$ cat src/rtl/rv32m_div_ctrl.sv
// rv32m_div_ctrl: front end for RV32M DIV/DIVU/REM/REMU ahead of an unsigned restoring divider.
// It resolves divide-by-zero and signed overflow locally, otherwise feeds operand magnitudes
// to the core and sign-corrects the quotient or remainder it returns.
// Optional: define DIV_RESULT_CACHE_EN to keep the last core result and reuse it for a
// request with the same operands and signedness (e.g. REM right after DIV).
module rv32m_div_ctrl #(
    parameter int unsigned WATCHDOG_CYCLES = 40
) (
    input  logic        clk,
    input  logic        rstLow,
    input  logic        in_valid,
    output logic        in_ready,
    input  logic [1:0]  op,
    input  logic [31:0] rs1,
    input  logic [31:0] rs2,
    output logic        out_valid,
    input  logic        out_ready,
    output logic [31:0] result,
    output logic        err_out,
    output logic [31:0] div_a,
    output logic [31:0] div_b,
    output logic        div_start,
    input  logic [31:0] div_q,
    input  logic [31:0] div_r,
    input  logic        div_busy
);

    localparam int unsigned WdW = $clog2(WATCHDOG_CYCLES + 1);

    typedef enum logic [2:0] {StIdle, StIssue, StCheck, StWait, StFix, StDone} state_e;

    state_e           r_state;
    logic             r_in_ready;
    logic             r_out_valid;
    logic             r_err;
    logic             r_start;
    logic [31:0]      r_result;
    logic [31:0]      r_a;
    logic [31:0]      r_b;
    logic             r_is_rem;
    logic             r_neg_q;
    logic             r_neg_r;
    logic [WdW-1:0]   r_wdog;

    // op[0]=0 selects the signed forms, op[1]=1 selects the remainder
    logic        w_signed;
    logic        w_is_rem;
    logic [31:0] w_abs_a;
    logic [31:0] w_abs_b;
    logic        w_ovf;
    logic [31:0] w_q_fix;
    logic [31:0] w_r_fix;
    logic        w_hit;
    logic [31:0] w_hit_val;

    assign w_signed = ~op[0];
    assign w_is_rem = op[1];
    assign w_abs_a  = (w_signed && rs1[31]) ? (~rs1 + 32'd1) : rs1;
    assign w_abs_b  = (w_signed && rs2[31]) ? (~rs2 + 32'd1) : rs2;
    assign w_ovf    = w_signed && (rs1 == 32'h8000_0000) && (rs2 == 32'hFFFF_FFFF);
    assign w_q_fix  = r_neg_q ? (~div_q + 32'd1) : div_q;
    assign w_r_fix  = r_neg_r ? (~div_r + 32'd1) : div_r;

`ifdef DIV_RESULT_CACHE_EN
    logic        r_c_valid;
    logic        r_c_sgn;
    logic [31:0] r_c_rs1;
    logic [31:0] r_c_rs2;
    logic [31:0] r_c_q;
    logic [31:0] r_c_r;
    logic        r_k_sgn;
    logic [31:0] r_k_rs1;
    logic [31:0] r_k_rs2;

    assign w_hit     = r_c_valid && (r_c_rs1 == rs1) && (r_c_rs2 == rs2) && (r_c_sgn == w_signed);
    assign w_hit_val = w_is_rem ? r_c_r : r_c_q;

    // Track the accepted operands and record both corrected results of each core operation
    always_ff @(posedge clk or negedge rstLow) begin
        if (!rstLow) begin
            r_c_valid <= 1'b0;
            r_c_sgn   <= 1'b0;
            r_c_rs1   <= '0;
            r_c_rs2   <= '0;
            r_c_q     <= '0;
            r_c_r     <= '0;
            r_k_sgn   <= 1'b0;
            r_k_rs1   <= '0;
            r_k_rs2   <= '0;
        end else begin
            if (r_state == StIdle && in_valid) begin
                r_k_sgn <= w_signed;
                r_k_rs1 <= rs1;
                r_k_rs2 <= rs2;
            end
            if (r_state == StFix) begin
                r_c_valid <= 1'b1;
                r_c_sgn   <= r_k_sgn;
                r_c_rs1   <= r_k_rs1;
                r_c_rs2   <= r_k_rs2;
                r_c_q     <= w_q_fix;
                r_c_r     <= w_r_fix;
            end
        end
    end
`else
    assign w_hit     = 1'b0;
    assign w_hit_val = '0;
`endif

    // Control FSM; every output is registered here
    always_ff @(posedge clk or negedge rstLow) begin
        if (!rstLow) begin
            r_state     <= StIdle;
            r_in_ready  <= 1'b1;
            r_out_valid <= 1'b0;
            r_err       <= 1'b0;
            r_start     <= 1'b0;
            r_result    <= '0;
            r_a         <= '0;
            r_b         <= '0;
            r_is_rem    <= 1'b0;
            r_neg_q     <= 1'b0;
            r_neg_r     <= 1'b0;
            r_wdog      <= '0;
        end else begin
            case (r_state)
                StIdle: begin
                    if (in_valid) begin
                        r_in_ready <= 1'b0;
                        r_is_rem   <= w_is_rem;
                        r_neg_q    <= w_signed && (rs1[31] ^ rs2[31]);
                        r_neg_r    <= w_signed && rs1[31];
                        r_a        <= w_abs_a;
                        r_b        <= w_abs_b;
                        if (rs2 == 32'd0) begin
                            r_result    <= w_is_rem ? rs1 : 32'hFFFF_FFFF;
                            r_out_valid <= 1'b1;
                            r_state     <= StDone;
                        end else if (w_ovf) begin
                            r_result    <= w_is_rem ? 32'd0 : 32'h8000_0000;
                            r_out_valid <= 1'b1;
                            r_state     <= StDone;
                        end else if (w_hit) begin
                            r_result    <= w_hit_val;
                            r_out_valid <= 1'b1;
                            r_state     <= StDone;
                        end else begin
                            r_start <= 1'b1;
                            r_state <= StIssue;
                        end
                    end
                end
                StIssue: begin
                    r_start <= 1'b0;
                    r_state <= StCheck;
                end
                // busy still low here means the core finished at once (dividend < divisor)
                StCheck: begin
                    r_state <= div_busy ? StWait : StFix;
                end
                StWait: begin
                    r_wdog <= r_wdog + WdW'(1);
                    if (!div_busy) begin
                        r_state <= StFix;
                    end else if (r_wdog == WdW'(WATCHDOG_CYCLES - 1)) begin
                        r_result    <= 32'hFFFF_FFFF;
                        r_err       <= 1'b1;
                        r_out_valid <= 1'b1;
                        r_state     <= StDone;
                    end
                end
                StFix: begin
                    r_result    <= r_is_rem ? w_r_fix : w_q_fix;
                    r_out_valid <= 1'b1;
                    r_state     <= StDone;
                end
                StDone: begin
                    if (out_ready) begin
                        r_out_valid <= 1'b0;
                        r_err       <= 1'b0;
                        r_wdog      <= '0;
                        r_in_ready  <= 1'b1;
                        r_state     <= StIdle;
                    end
                end
                default: begin
                    r_state <= StIdle;
                end
            endcase
        end
    end

    assign in_ready  = r_in_ready;
    assign out_valid = r_out_valid;
    assign err_out   = r_err;
    assign div_start = r_start;
    assign result    = r_result;
    assign div_a     = r_a;
    assign div_b     = r_b;

endmodule
$ cat config.mk
export PLATFORM = ihp-sg13g2
export DESIGN_NAME = rv32m_div_ctrl
export DESIGN_NICKNAME = d
export VERILOG_FILES = /design/src/rtl/rv32m_div_ctrl.sv
export SDC_FILE = /design/constraint.sdc
export NUM_CORES = 1
export LEC_CHECK = 0
export BUFFER_PORTS_ARGS = -buffer_cell sg13g2_buf_2
export CORE_ASPECT_RATIO = 0.6
export CORE_MARGIN = 24
export CORE_UTILIZATION = 30
export CTS_CLUSTER_DIAMETER = 30
export DETAILED_ROUTE_END_ITERATION = 8
export PLACE_DENSITY = 0.48
export SLEW_MARGIN = 40
export SYNTH_ARGS = -nofsm -noshare
export SYNTH_HDL_FRONTEND = slang
export SYNTH_SLANG_ARGS = --single-unit
export TNS_END_PERCENT = 20
$ cat constraint.sdc
create_clock -name clk -period 2.63 [get_ports clk]
set_input_delay 0.526 -clock clk [delete_from_list [all_inputs] [get_ports clk]]
set_output_delay 0.526 -clock clk [all_outputs]
set_load 0.05 [all_outputs]
Word-level counts from Yosys, hierarchy flattened
Index checks and enable logic that the tools add are counted.
Word-level totals
  word-level logic and storage cells: 97
  register bits: 112
  output and inout bits: 100
  input bits: 135
Cells by class
  eq/ne operators: 16
  muxes and demuxes: 38
  bitwise logic cells: 6
  $add $sub $neg: 5
  reduce and logical (&&, ||, !) cells: 20
Operators by type and width (count)
  32-bit two-way mux: 12
  32-bit by 1-bit adder with 32-bit output (second input constant): 4
  32-bit inverter: 4
  32-bit one-hot mux with 3 select lines: 1
  32-bit equality test (second input constant): 2
  32-bit logical NOT: 1
  3-bit two-way mux: 7
  3-bit one-hot mux with 6 select lines: 1
  2-bit != test (second input constant): 6
  6-bit one-hot mux with 2 select lines: 1
  1-bit two-way mux: 11
  4-bit AND reduction: 2
  6-bit by 1-bit adder with 6-bit output (second input constant): 1
  3-bit by 2-bit equality test with 1-bit output (second input constant): 2
  3-bit equality test (second input constant): 2
  6-bit equality test (second input constant): 1
  6-bit two-way mux: 1
  3-bit != test (second input constant): 2
  1-bit one-hot mux with 2 select lines: 3
  3-bit AND reduction: 2
  6-bit AND reduction: 1
  2-bit nonzero test: 3
  1-bit logical AND: 5
  5-bit AND reduction: 1
  8 further kinds: 9

Longest topological paths before layout
Gate-level depths: netlist (run 1).
  depth in word-level cells: 7
  depth in mapped cells: 12
  gate-level depth less buffers: 7

Worst setup path before layout (run 1)
Ideal clock, no wire load.
  kind: input to register
  start point: in rs1[0]
  end point: reg r_result[10] (netlist: result[10])
  path buffers: 5
  path slack: 0.648 ns
  arrival: 1.859 ns
  data required time: 2.507 ns
  stages: 11
  library setup time: 0.123 ns
  cell sequence: buf_4 > nor4_2 > nand4_1 > buf_4 > or4_1 > buf_4 > nor3_2 > a21o_2 > buf_8 > buf_16 > mux2_1
On the way
  word-level cells in the longest chain between the ends: 5
RTL lines
  start: declaration: line 14  | input logic [31:0] rs1,
  32-bit equality test: line 60  | assign w_ovf = w_signed && (rs1 == 32'h8000_0000) && (rs2 == 32'hFFFF_FFFF);
  1-bit logical AND (2 in series): line 60
  3-bit != test (no line)
  5-bit AND reduction (no line)
  end signal: assignment: line 137  | r_result <= w_is_rem ? rs1 : 32'hFFFF_FFFF;
  end signal: assignment: line 141  | r_result <= w_is_rem ? 32'd0 : 32'h8000_0000;
  end signal: assignment: line 145  | r_result <= w_hit_val;
  end: declaration: line 37  | logic [31:0] r_result;
No other way between the ends.
A chain may end at the register's enable or synchronous reset.

Worst setup path in the final report (run 1)
  start point: in rs2[0]
  end point: reg r_result[23] (netlist: result[23])
On the way
  word-level cells in the longest chain between the ends: 4
  elaborated cells between the ends (all ways): 8
  classes of those cells: eq/ne: 2; mux: 3; reduce/logical: 3
RTL lines
  start: declaration: line 15  | input logic [31:0] rs2,
  32-bit equality test or 32-bit logical NOT (tied branches): line 60, 136
  1-bit logical AND or 32-bit two-way mux (tied branches): line 60, 136
  3-bit != test (no line) or 32-bit two-way mux (tied branches)
  5-bit AND reduction (no line) or 32-bit one-hot mux with 3 select lines (tied branches)
Several ways; a longest one is shown, not always the timed one. The select of a mux whose other input is x is not followed.

==> results of run 1 <==
## kinds of logic (layout without fill, tap and decap cells)
| group | Yosys count | after routing |
|---|---|---|
| and+or+nand+nor | 345 | 345 |
| AOI/OAI and AO/OA | 237 | 237 |
| xor gates and xnor gates | 121 | 121 |
| DFF | 112 | 112 |
| buffers and inverters | 103 | 374 |
| muxes | 28 | 28 |
## cells in the mapped netlist (15+ instances only)
master / instances
nor4_1: 15
nand2_1: 110
xor2_1: 57
or2_1: 17
nor2_1: 65
a21oi_1: 51
dfrbpq_1: 112
nor3_1: 26
xnor2_1: 64
nand3_1: 16
o21ai_1: 151
buf_1: 49
nand4_1: 15
a221oi_1: 27
mux2_1: 27
inv_1: 29
nand2b_1: 19
## final cells by class
cell class	count	area, µm²	area share
sequential	112	5490	0.324
timing repair buffer	328	2820	0.167
clock buffer	17	771	0.0456
multi-input combinational	731	7690	0.454
inverter	29	158	0.00933
## metal layers
metal	vias up	wire [µm]	global-route usage	share of wire
Metal3	78	24300	0.163	0.53
Metal4	9	500	0.00119	0.011
Metal2	3594	20700	0.166	0.45
Metal1	3880	-	-	-
Metal5	-	65	0	0.0014
## power by group
group / internal [µW] / switching, µW
Combinational: 1140 / 2470
Clock: 933 / 508
Sequential: 3360 / 324
Total: 5430 / 3300
## layout by cell type (no fill, tap or decap), types with 2 or more instances in the layout
cell and n:
nor3_2 2, xor2_1 57, nand3b_1 3, or2_1 17, mux2_1 27, buf_16 17, or3_1 6, buf_1 88
o21ai_1 151, or4_1 13, dfrbpq_1 112, buf_2 239, inv_1 29, nor2b_1 13, and3_1 3, nand4_1 15
a21o_2 2, nor4_1 15, nand2_1 110, xnor2_1 64, nor4_2 7, nor2_1 65, a221oi_1 27, nand2b_1 19
a21oi_1 51, and2_1 10, a22oi_1 4, nand2_2 3, nand3_1 16, nor3_1 26
## worst max-delay path: cells and delay by family
family,cells,cell delay (ns)
AO/OA/AOI/OAI,2,0.25
buffers and inverters,2,0.30
AND/OR/NAND/NOR,4,1.01
multiplexers,1,0.14
## flip-flops by register name (all words and copies together) (netlist names)
signal / count
div_start: 1
err_out: 1
r_neg_r: 1
r_state: 3
out_valid: 1
in_ready: 1
r_wdog: 6
div_a: 32
r_neg_q: 1
result: 32
r_is_rem: 1
div_b: 32
## per-stage QoR
| stage | utilization | hold slack (ns) | area, µm² | instances | setup slack (ns) |
|---|---|---|---|---|---|
| 6_report | 0.371 | 0.282 | 16900 | 1217 | 0.502 |
| 5_1_grt | 0.371 | 0.294 | 16900 | 1217 | 0.401 |
| 4_1_cts | 0.371 | 0.285 | 16900 | 1217 | 0.562 |
| 3_5_place_dp | 0.355 | 0.277 | 16200 | 1200 | 0.295 |
| 3_3_place_gp | 0.355 | 0.274 | 16200 | 1200 | 0.318 |
| 2_1_floorplan | - | 0.270 | 14200 | 946 | 0.648 |
## final timing paths
check | endpoint | slack (ns) | cells after the start
hold reg to reg | div_b[25] | 0.28 | 2
min in group asynchronous | r_state[1] | 0.61 | 1
hold / removal | div_b[25] | 0.28 | 2
max in group asynchronous | div_a[14] | 1.36 | 4
setup reg to reg | result[28] | 0.78 | 8
setup / recovery | result[23] | 0.50 | 9
==> results, run 1 <==
- The flow ran to the end, but the final reports show violations.
- The final reports fail on fanout limit.
- The number of pins exceeding their max-slew limit in the final report is 0.
- Setup repair after global routing left no endpoint under its margin.
- The clock tree root buffer cell is buf_16.
- In this run the most critical hold path is launched from div_b[25].
- A synthesized cell averages between 10 and 15 µm².
- After the first detailed-routing iteration, the DRC count stood at 235.
- The flow inserted 0 tap cells.
- The area inside the core boundary is 45600 µm².
- The number of gates resized after CTS was 0.
- Across the run, the number of max-cap violations was 0.
- The post-route total power is between 8000 and 9000 µW.
- The number of max-fanout violations in the final report is 1.
- The DRC violation count after routing is 0.
- The height of the die is between 200 and 250 µm.
- At the worst endpoint, the arrival time is ~2.2 ns.
- The biggest area consumer among synthesized cells is dfrbpq_1.
- The number of buffers inserted during clock tree synthesis is 17.
- The pin count of the biggest net entering global routing is 17.
- The required arrival time at the worst endpoint is ~2.7 ns.
- The number of global-route vias before repair is between 8000 and 9000.
- In this run the post-CTS setup repair buffer count came out at 0.
- The source-to-sink clock delay at the later pin of the worst-skew pair is ~0.23 ns.
- The cell with the largest stage delay on the worst path is nor4_2.
- The overall via count from detail_route is approximately 7600.
- The global router's overall resource usage is 0.0827.
- The area share of xor/xnor cells in the synthesized design is 0.124.
- The count of hold-fix buffers inserted at cts is 0.
- The class of the tightest hold or removal check is flop to flop.
- The horizontal die dimension is between 300 and 400 µm.
- The count of yosys warnings during synthesis is 1.
- The number of storage elements in the synthesis netlist is 112.
- The synthesized-area fraction occupied by ao, oa, aoi and oai cells is 0.164.
- The part of the cycle the worst path needs is 0.809.
- Along the worst path, the maximum fanout reaches 8.
- The number of H-tree levels is 4.
- Summed over all cells, the static leakage comes to 1.87 µW.
- The half-perimeter wire length after detailed placement is 39400 µm.
- The number of failing setup endpoints in the final timing report is 0.
- The startpoint of the worst setup timing path is rs2[0].
- The cell that appears most often on the critical path is nor4_2.
- STA classifies the critical path startpoint as a primary input.
- The relative area change from synthesis to final layout is 19.4%.
- between 200 and 250 I/O pins were placed.
- By area, the combinational part of the netlist is dominated by simple AND/OR/NAND/NOR gates.
- The setup skew after layout is between 0.008 and 0.009 ns.
- Adding up every negative setup slack in the final design gives 0 ns.
- The prevailing post-synth register cell is dfrbpq_1.
- The portion of synthesized area spent on multiplexers is 0.0360.
- The power per cell area is between 500 and 600 nW/µm².
- The sequential share of the synthesized area is 0.387.
- The total overflow left after global routing is 0.
- After floorplanning, the core was divided into 43 placement rows.
- The wire length per cell is between 30 and 40 µm.
- The number of nets in the layout is about 1400.
- The simple-gate portion of the synthesized area is 0.219.
- The critical path goes through buf_2 > nor4_2 > nand3_1 > nor4_2 > or2_1 > buf_1 > o21ai_1 > a221oi_1 > mux2_1.
- The antenna violation net count after detailed routing is 0.
- On the worst path, the slowest cell contributes a delay of ~0.33 ns.
- The first global-routing pass estimated 64600 µm of wire.
- The clock passes through at most 2 buffers.
- Buffers placed on the I/O ports in this run total around 230.
- The maximum ir drop on the vdd rail is 7.63 mV.
- The first-pass detailed-route iteration total is 4.
- For this run, the top clock speed supported by timing is 470 MHz.
- The CTS tree is done.
- In this run the critical register-to-register path is launched from r_state[0].
- Of the post-synthesis cell area, the dominant cell type holds 0.387.
- After synthesis, the cell types taking the most area are dfrbpq_1 39%, o21ai_1 9.7%, xnor2_1 6.6%.
- The overall routed net length is about 46000 µm.
- The number of antenna violations at the first check in global routing was 0.
- The floorplan step defined a die boundary enclosing between 70000 and 80000 µm².
- The worst-margin pin slew is roughly 0.53 ns.
- The hold violation count in the final report was 0.
- After technology mapping, the gate count stands at approximately 950.
- The fraction of final layout cells with drive strength greater than 1 is 0.225.
- STA classifies the critical path endpoint as a flop.
- Using the TritonRoute via totals, the vias-per-cell ratio works out to approximately 6.2.
- The number of diodes added for antenna fixing is 0.
- For this configuration, the core starts out at a cell density of 0.311.
- The critical path is of the primary input to flop type.
- The shortest clock period the worst path allows after layout is 2.13 ns.
- The congestion estimate from routability-driven global placement came to about 0.56.
- The total of fill cells in the finished design is around 3000.
- The number of nets in the synthesized netlist is about 1100.
- The headroom to the max-slew limit is 0.791.
- Summing every instance area after synthesis gives approximately 14000 µm².
- After clock tree synthesis, the clock-pin slew on the worst setup and hold paths is about 0.03 ns.
- The number of unique standard cell types used by synthesis is 37.
- The clock drives 112 sinks.
Note: power is estimated with default switching activity, not from simulation.
==> inputs of run 2 (changes only) <==
Settings changed: PLACE_DENSITY 0.48 to 0.5.
Clock period 2.63 ns to 1.91 ns, I/O delays scaled along.
==> results, run 2 (synthesized netlist as in run 1, its figures left out) <==
- The run finished, with violations left.
- The final reports fail on fanout limit.
- The antenna violation net count after detailed routing is 0 (unchanged).
- The placer's final routability congestion estimate is 0.566 (+0.68%).
- The maximum number of buffers from clock root to sink is 2 (unchanged).
- The cell with the largest stage delay on the worst path is or4_1.
- The number of nets in the layout is 1449 (+7.0%).
- The portion of total power attributed to the clock network is 0.162 (-0.003).
- The combinational cell fraction of total power is 0.424 (+0.011).
- The total number of placement rows is 43 (unchanged).
- The switching power as a share of total power is 0.378 (-0.000561).
- The number of diodes added for antenna fixing came to 0 (unchanged).
- The kind of cell with the highest combined delay along the critical path is simple AND/OR/NAND/NOR gates.
- The library cells used most frequently in the layout, excluding fill and tap cells, are 258 x buf_2, 151 x o21ai_1, 149 x buf_1.
- The type of the worst setup path is primary input to flop.
- Walking the worst path, the cells encountered are buf_2 > or4_1 > or4_1 > nor4_2 > buf_8 > or2_2 > buf_2 > o21ai_1 > a221oi_1 > mux2_1.
- The number of cells on the critical path is 10 (+1).
- The peak clock frequency supported by timing is about 550 MHz.
- The overall routed net length was 46600 µm (+2.4%).
- Tracing the worst setup path back leads to its startpoint at rs2[11].
- The number of violations reported at the end of detailed-routing iteration 0 is 354 (+51%).
- The global router's overall resource usage came to 0.0845 (+0.00183).
- The number of I/O port buffers is 234 (unchanged).
- The worst hold path begins at div_b[20].
- The setup skew after layout is 0.0105 ns (+0.00241 ns).
- The leading cell type in the layout, fill and taps excluded is buf_2.
- The first-pass detailed-route iteration total was 5 (+1).
- The arrival time of data at the critical path endpoint came to 1.92 ns (-0.31 ns).
- The sum of negative setup slack is 0 ns (unchanged).
- The number of max-fanout violations in the final report is 1 (unchanged).
- The worst setup path endpoint is result[17].
- The worst-case setup slack after placement came to -0.199 ns (-0.494 ns).
- The initial core utilization is 0.311 (unchanged).
- The I/O pin count is 235 (unchanged).
- The overall via count from detail_route is 7918 (+4.7%).
- The number of antenna violations at the first check in global routing was 0 (unchanged).
- The area inside the core boundary was 45600 µm² (unchanged).
- The utilization after layout is 0.392 (+0.0206).
- The leakage power summed over all cells was 1.82 µW (-2.9%).
- The worst-margin pin slew was 0.445 ns (-0.0804 ns).
- The pin count of the biggest net entering global routing came to 17 (unchanged).
- The number of pins exceeding their max-slew limit in the final report is 0 (unchanged).
- STA classifies the critical path endpoint as a flop.
- The switching power was 4650 µW (+41%).
- The total of max-cap violations is 0 (unchanged).
- The clock tree root buffer cell is buf_16.
- The total of fill cells in the finished design is 2983 (+0.34%).
- The number of buffers inserted during clock tree synthesis came to 17 (unchanged).
- The well tap count came to 0 (unchanged).
- The depth of the worst register-to-register path is 8 (unchanged).
- The wire length per cell is 35.6 µm (-5.0%).
- In this run the critical register-to-register path is launched from r_state[1].
- The endpoint identified for the worst register-to-register timing path is result[29].
- The headroom to the max-slew limit is 0.823 (+0.0321).
- The CTS tree is done.
- The half-perimeter wire length after detailed placement is 40500 µm (+2.6%).
- The power per cell area is 689 nW/µm² (+33%).
- The non-filler instance count after layout is 1312 (+7.8%).
- The height of the die is 216 µm (unchanged).
- The via-per-instance ratio is 6.04 (-2.9%).
- The number of placed instances with taps included came to 1294 (+7.8%).
- The number of failing setup endpoints in the final timing report came to 0 (unchanged).
- The part of the cycle the worst path needs is 0.951.
- The worst-path maximum fanout is 7 (-1).
- The largest stage delay on the critical path is 0.25 ns (-0.08 ns).
- The count of buffering cells on the critical path with inverters included was 3 (+1).
- The global-route congestion overflow total is 0 (unchanged).
- After layout, the minimum clock period comes to 1.82 ns.
- The total number of clock tree sinks came to 112 (unchanged).
- The DRC violation count after routing is 0 (unchanged).
- The count of hold-fix buffers inserted at cts was 0 (unchanged).
- The post-route total power is 12300 µW (+41%).
- The internal cell power is 7650 µW (+41%).
- The maximum ir drop on the vdd rail is 9.31 mV (+22%).
- The die footprint is 71100 µm² (unchanged).
- From synthesis to final layout, the design area changed by 26.0%.
- The relative contribution of sequential cells to total power is 0.414 (-0.008).
- STA classifies the critical path startpoint as a primary input.
- The source-to-sink clock delay at the later pin of the worst-skew pair came to 0.23 ns (about the same).
- The number of global-route vias before repair was 8649 (+5.0%).
- The number of H-tree levels was 4 (unchanged).
- The horizontal die dimension is 329 µm (unchanged).
- The hold violation count in the final report is 0 (unchanged).
- The fraction of final layout cells with drive strength greater than 1 is 0.238 (+0.0127).
- The required arrival time at the worst endpoint is 2.01 ns (-0.73 ns).
- The class of the tightest hold or removal check is flop to flop.
- The setup slack of the most critical reg-to-reg path is 0.23 ns (-0.55 ns).
- The wire length of the first global-routing pass is 66600 µm (+3.1%).
- The worst-case setup margin in the final layout was 0.0932 ns (-0.409 ns).
- The clock edge transition at the registers on the reported setup and hold paths is 0.03 ns (about the same).
run 2: repair_timing:
item                       in CTS  in global routing
hold endpoints to repair        0                  0
setup buffers                   0                  1
setup endpoints to repair       0                  3
gates resized for setup         0                  4
run 2: through the flow:
stage / hold slack (ns) / instance area (µm²)
floorplan: 0.270 / 14200
global placement: 0.272 / 17100
detailed placement: 0.275 / 17100
CTS: 0.283 / 17800
global route: 0.300 / 17900
finish: 0.283 / 17900
run 2: metal layers:
metal   wire (µm)  GRT usage  vias to the layer above  part of all wire
Metal5         10          0                        -           0.00021
Metal4        595          0                        2             0.013
Metal1          -          -                     4084                 -
Metal3      24900      0.167                       88              0.53
Metal2      21100      0.170                     3744              0.45
run 2: worst min-delay path by stage:
stage	to	cells after the start
after floorplan	r_wdog[2]	1
after global placement	div_b[22]	2
after detailed placement	div_b[15]	2
after CTS	div_b[15]	2
after global routing	div_b[1]	2
final	div_b[20]	2
run 2: layout make-up:
| cell class | instances | area (µm²) | area share |
|---|---|---|---|
| repair buffers | 423 | 3740 | 0.209 |
| flip-flops and latches | 112 | 5490 | 0.307 |
| inverters | 29 | 158 | 0.00884 |
| clock buffers | 17 | 771 | 0.0432 |
| multi-input cells | 731 | 7710 | 0.432 |
run 2: power by group through the flow:
stage | Clock [µW] | Combinational [µW] | Sequential, µW
after CTS | 2020 | 5250 | 5100
final | 1990 | 5210 | 5100
after floorplan | 0 | 2090 | 6370
after detailed placement | 0 | 5230 | 5120
after global placement | 0 | 5230 | 5120
after global routing | 2100 | 5610 | 5190
run 2: tightest hold or removal path: cells and delay by family (launching register included):
family / cells / cell delay, ns
AND/OR/NAND/NOR: 1 / 0.04
AO/OA/AOI/OAI: 1 / 0.04
flip-flops: 1 / 0.17
==> inputs of run 3 (changes only) <==
Settings changed: PLACE_DENSITY 0.5 to 0.48.
Clock period 1.91 ns to 2.05 ns, I/O delays scaled along.
==> results, run 3 (synthesized netlist as in run 1, its figures left out) <==
- The run finished, with violations left.
- The final reports fail on fanout limit.
- The kind of end point of the critical path is a flop.
- The number of cells traversed by the worst hold path is 2 (unchanged).
- Static timing analysis puts the maximum clock frequency at 546 MHz.
- On the critical path the largest part of the delay comes from simple AND/OR/NAND/NOR gates.
- The total number of placement rows is 43 (unchanged).
- The antenna violation net count after detailed routing came to 0 (unchanged).
- The wire length of the first global-routing pass is 66400 µm (-0.24%).
- The number of global-route vias before repair was 8556 (-1.1%).
- The horizontal die dimension is 329 µm (unchanged).
- The startpoint identified for the worst register-to-register timing path is r_state[0].
- The overall via count from detail_route is 7811 (-1.4%).
- The fraction of final layout cells with drive strength greater than 1 is 0.232 (-0.00536).
- The first-pass detailed-route iteration total is 4 (-1).
- The largest stage delay on the critical path came to 0.28 ns (+0.03 ns).
- The count of hold-fix buffers inserted at cts came to 0 (unchanged).
- The area inside the core boundary is 45600 µm² (unchanged).
- The number of nets in the layout was 1419 (-2.1%).
- The power per cell area is 645 nW/µm² (-6.4%).
- The number of failing setup endpoints in the final timing report is 0 (unchanged).
- The number of cells upsized or downsized after cts came to 0 (unchanged).
- Of the available clock period, the critical path in the final layout requires 0.893.
- The height of the die is 216 µm (unchanged).
- The well tap count was 0 (unchanged).
- The total of fill cells in the finished design is 2993 (+0.34%).
- The depth of the worst register-to-register path is 8 (unchanged).
- The global-route congestion overflow total came to 0 (unchanged).
- The worst-path maximum fanout is 6 (-1).
- The relative area change from synthesis to final layout is 24.6%.
- The number of I/O port buffers is 234 (unchanged).
- The leading cell type in the layout, fill and taps excluded is buf_2.
- The worst-case setup margin in the final layout is 0.218 ns (+0.125 ns).
- The worst-case setup slack after placement came to -0.0556 ns (+0.144 ns).
- The number of cells on the critical path is 11 (+1).
- The utilization after layout is 0.388 (-0.00454).
- The leakage power summed over all cells is 1.83 µW (+0.50%).
- The hold violation count in the final report is 0 (unchanged).
- The smallest hold slack was 0.278 ns (-0.00426 ns).
- Setup repair after global routing left no endpoint under its margin.
- The number of violations reported at the end of detailed-routing iteration 0 is 318 (-10%).
- The clock tree root buffer cell is buf_16.
- The headroom to the max-slew limit is 0.815 (-0.00748).
- The clock edge transition at the registers on the reported setup and hold paths came to 0.03 ns (about the same).
- The type of the worst setup path is primary input to flop.
- The initial core utilization is 0.311 (unchanged).
- The sum of negative setup slack came to 0 ns (unchanged).
- The DRC violation count after routing was 0 (unchanged).
- The number of buffers inserted during clock tree synthesis is 17 (unchanged).
- The class of the tightest hold or removal check is flop to flop.
- The total number of clock tree sinks is 112 (unchanged).
- The worst-margin pin slew is 0.463 ns (+0.0188 ns).
- The count of buffering cells on the critical path with inverters included is 4 (+1).
- The half-perimeter wire length after detailed placement came to 40600 µm (+0.44%).
- The source-to-sink clock delay at the later pin of the worst-skew pair was 0.23 ns (about the same).
- The setup slack of the most critical reg-to-reg path is 0.24 ns (about the same).
- The number of antenna violations at the first check in global routing is 0 (unchanged).
- The maximum ir drop on the vdd rail is 9.04 mV (-2.9%).
- Leaving out fill and tap cells, the most frequent cells in the layout are 247 x buf_2, 151 x o21ai_1, 129 x buf_1.
- The overall routed net length is 46700 µm (about the same).
- The maximum number of buffers from clock root to sink is 2 (unchanged).
- The setup skew after layout is 0.0129 ns (+0.00232 ns).
- The I/O pin count is 235 (unchanged).
- The pin count of the biggest net entering global routing is 17 (unchanged).
- The startpoint of the worst hold path is div_b[17].
- The arrival time of data at the critical path endpoint is 1.93 ns (about the same).
- The number of max-fanout violations in the final report is 1 (unchanged).
- The number of pins exceeding their max-slew limit in the final report was 0 (unchanged).
- The shortest clock period the worst path allows after layout is ~1.8 ns.
- STA classifies the critical path startpoint as a primary input.
- The placer's final routability congestion estimate is 0.559 (-1.1%).
- The die footprint was 71100 µm² (unchanged).
- The number of diodes added for antenna fixing is 0 (unchanged).
- The global router's overall resource usage was 0.0847 (+0.000238).
- The post-CTS setup-driven buffer insertion count was 0 (unchanged).
- The number of H-tree levels is 4 (unchanged).
- The via-per-instance ratio is 6.09 (+0.96%).
- The terminating pin of the worst hold path is div_b[17].
- In this run the critical register-to-register path is captured at result[8].
- The slowest stage of the critical path is the nor4_1 cell.
- Walking the worst path, the cells encountered are buf_2 > nor4_1 > nand4_1 > buf_4 > or4_1 > nor3_2 > a21o_2 > buf_8 > buf_1 > nor2_1 > a21oi_1.
- The total of max-cap violations is 0 (unchanged).
- The CTS tree is done.
- The wire length per cell is 36.4 µm (+2.4%).
- The required arrival time at the worst endpoint came to 2.14 ns (+0.13 ns).
## run 3: worst max-delay path by stage
stage           start         end  slack [ns]
2_1_floorplan  rs1[0]  result[10]        0.18
3_3_place_gp   rs1[8]  result[21]       -0.07
3_5_place_dp   rs1[8]   result[1]       -0.06
4_1_cts        rs1[8]   result[0]        0.18
5_1_grt        rs1[8]   result[0]        0.09
6_report       rs1[8]   result[0]        0.22
## run 3: power by group
group | total (µW) | internal (µW) | switching [µW]
clock | 1850 | 1200 | 655
sequential | 4710 | 4310 | 405
combinational | 4820 | 1610 | 3210
## run 3: area by class of cell
type | instances | area, µm² | share of cell area
flip-flops and latches | 112 | 5490 | 0.311
repair buffers | 393 | 3550 | 0.201
multi-input cells | 731 | 7690 | 0.435
clock buffers | 17 | 771 | 0.0437
inverters | 29 | 158 | 0.00894
## run 3: per-layer routing
metal | vias up | wire length [µm] | GRT usage
Metal4 | 0 | 638 | 0
Metal3 | 98 | 25100 | 0.168
Metal5 | - | 0 | 0
Metal2 | 3683 | 21000 | 0.170
Metal1 | 4030 | - | -
## run 3: stage by stage
stage | instance area [µm²] | cells | power (µW)
after global routing | 17700 | 1282 | 12000
after detailed placement | 16900 | 1265 | 9600
after floorplan | 14200 | 946 | 7890
after CTS | 17700 | 1282 | 11500
after global placement | 16900 | 1264 | 9600
final | 17700 | 1282 | 11400
## run 3: worst register-to-register path, delay by kind of cell, from the launching register on
| family | cells | stage delay, ns |
|---|---|---|
| buf+inv | 2 | 0.35 |
| compound gates | 2 | 0.18 |
| simple gates | 3 | 0.80 |
| flops | 1 | 0.25 |
| mux | 1 | 0.12 |
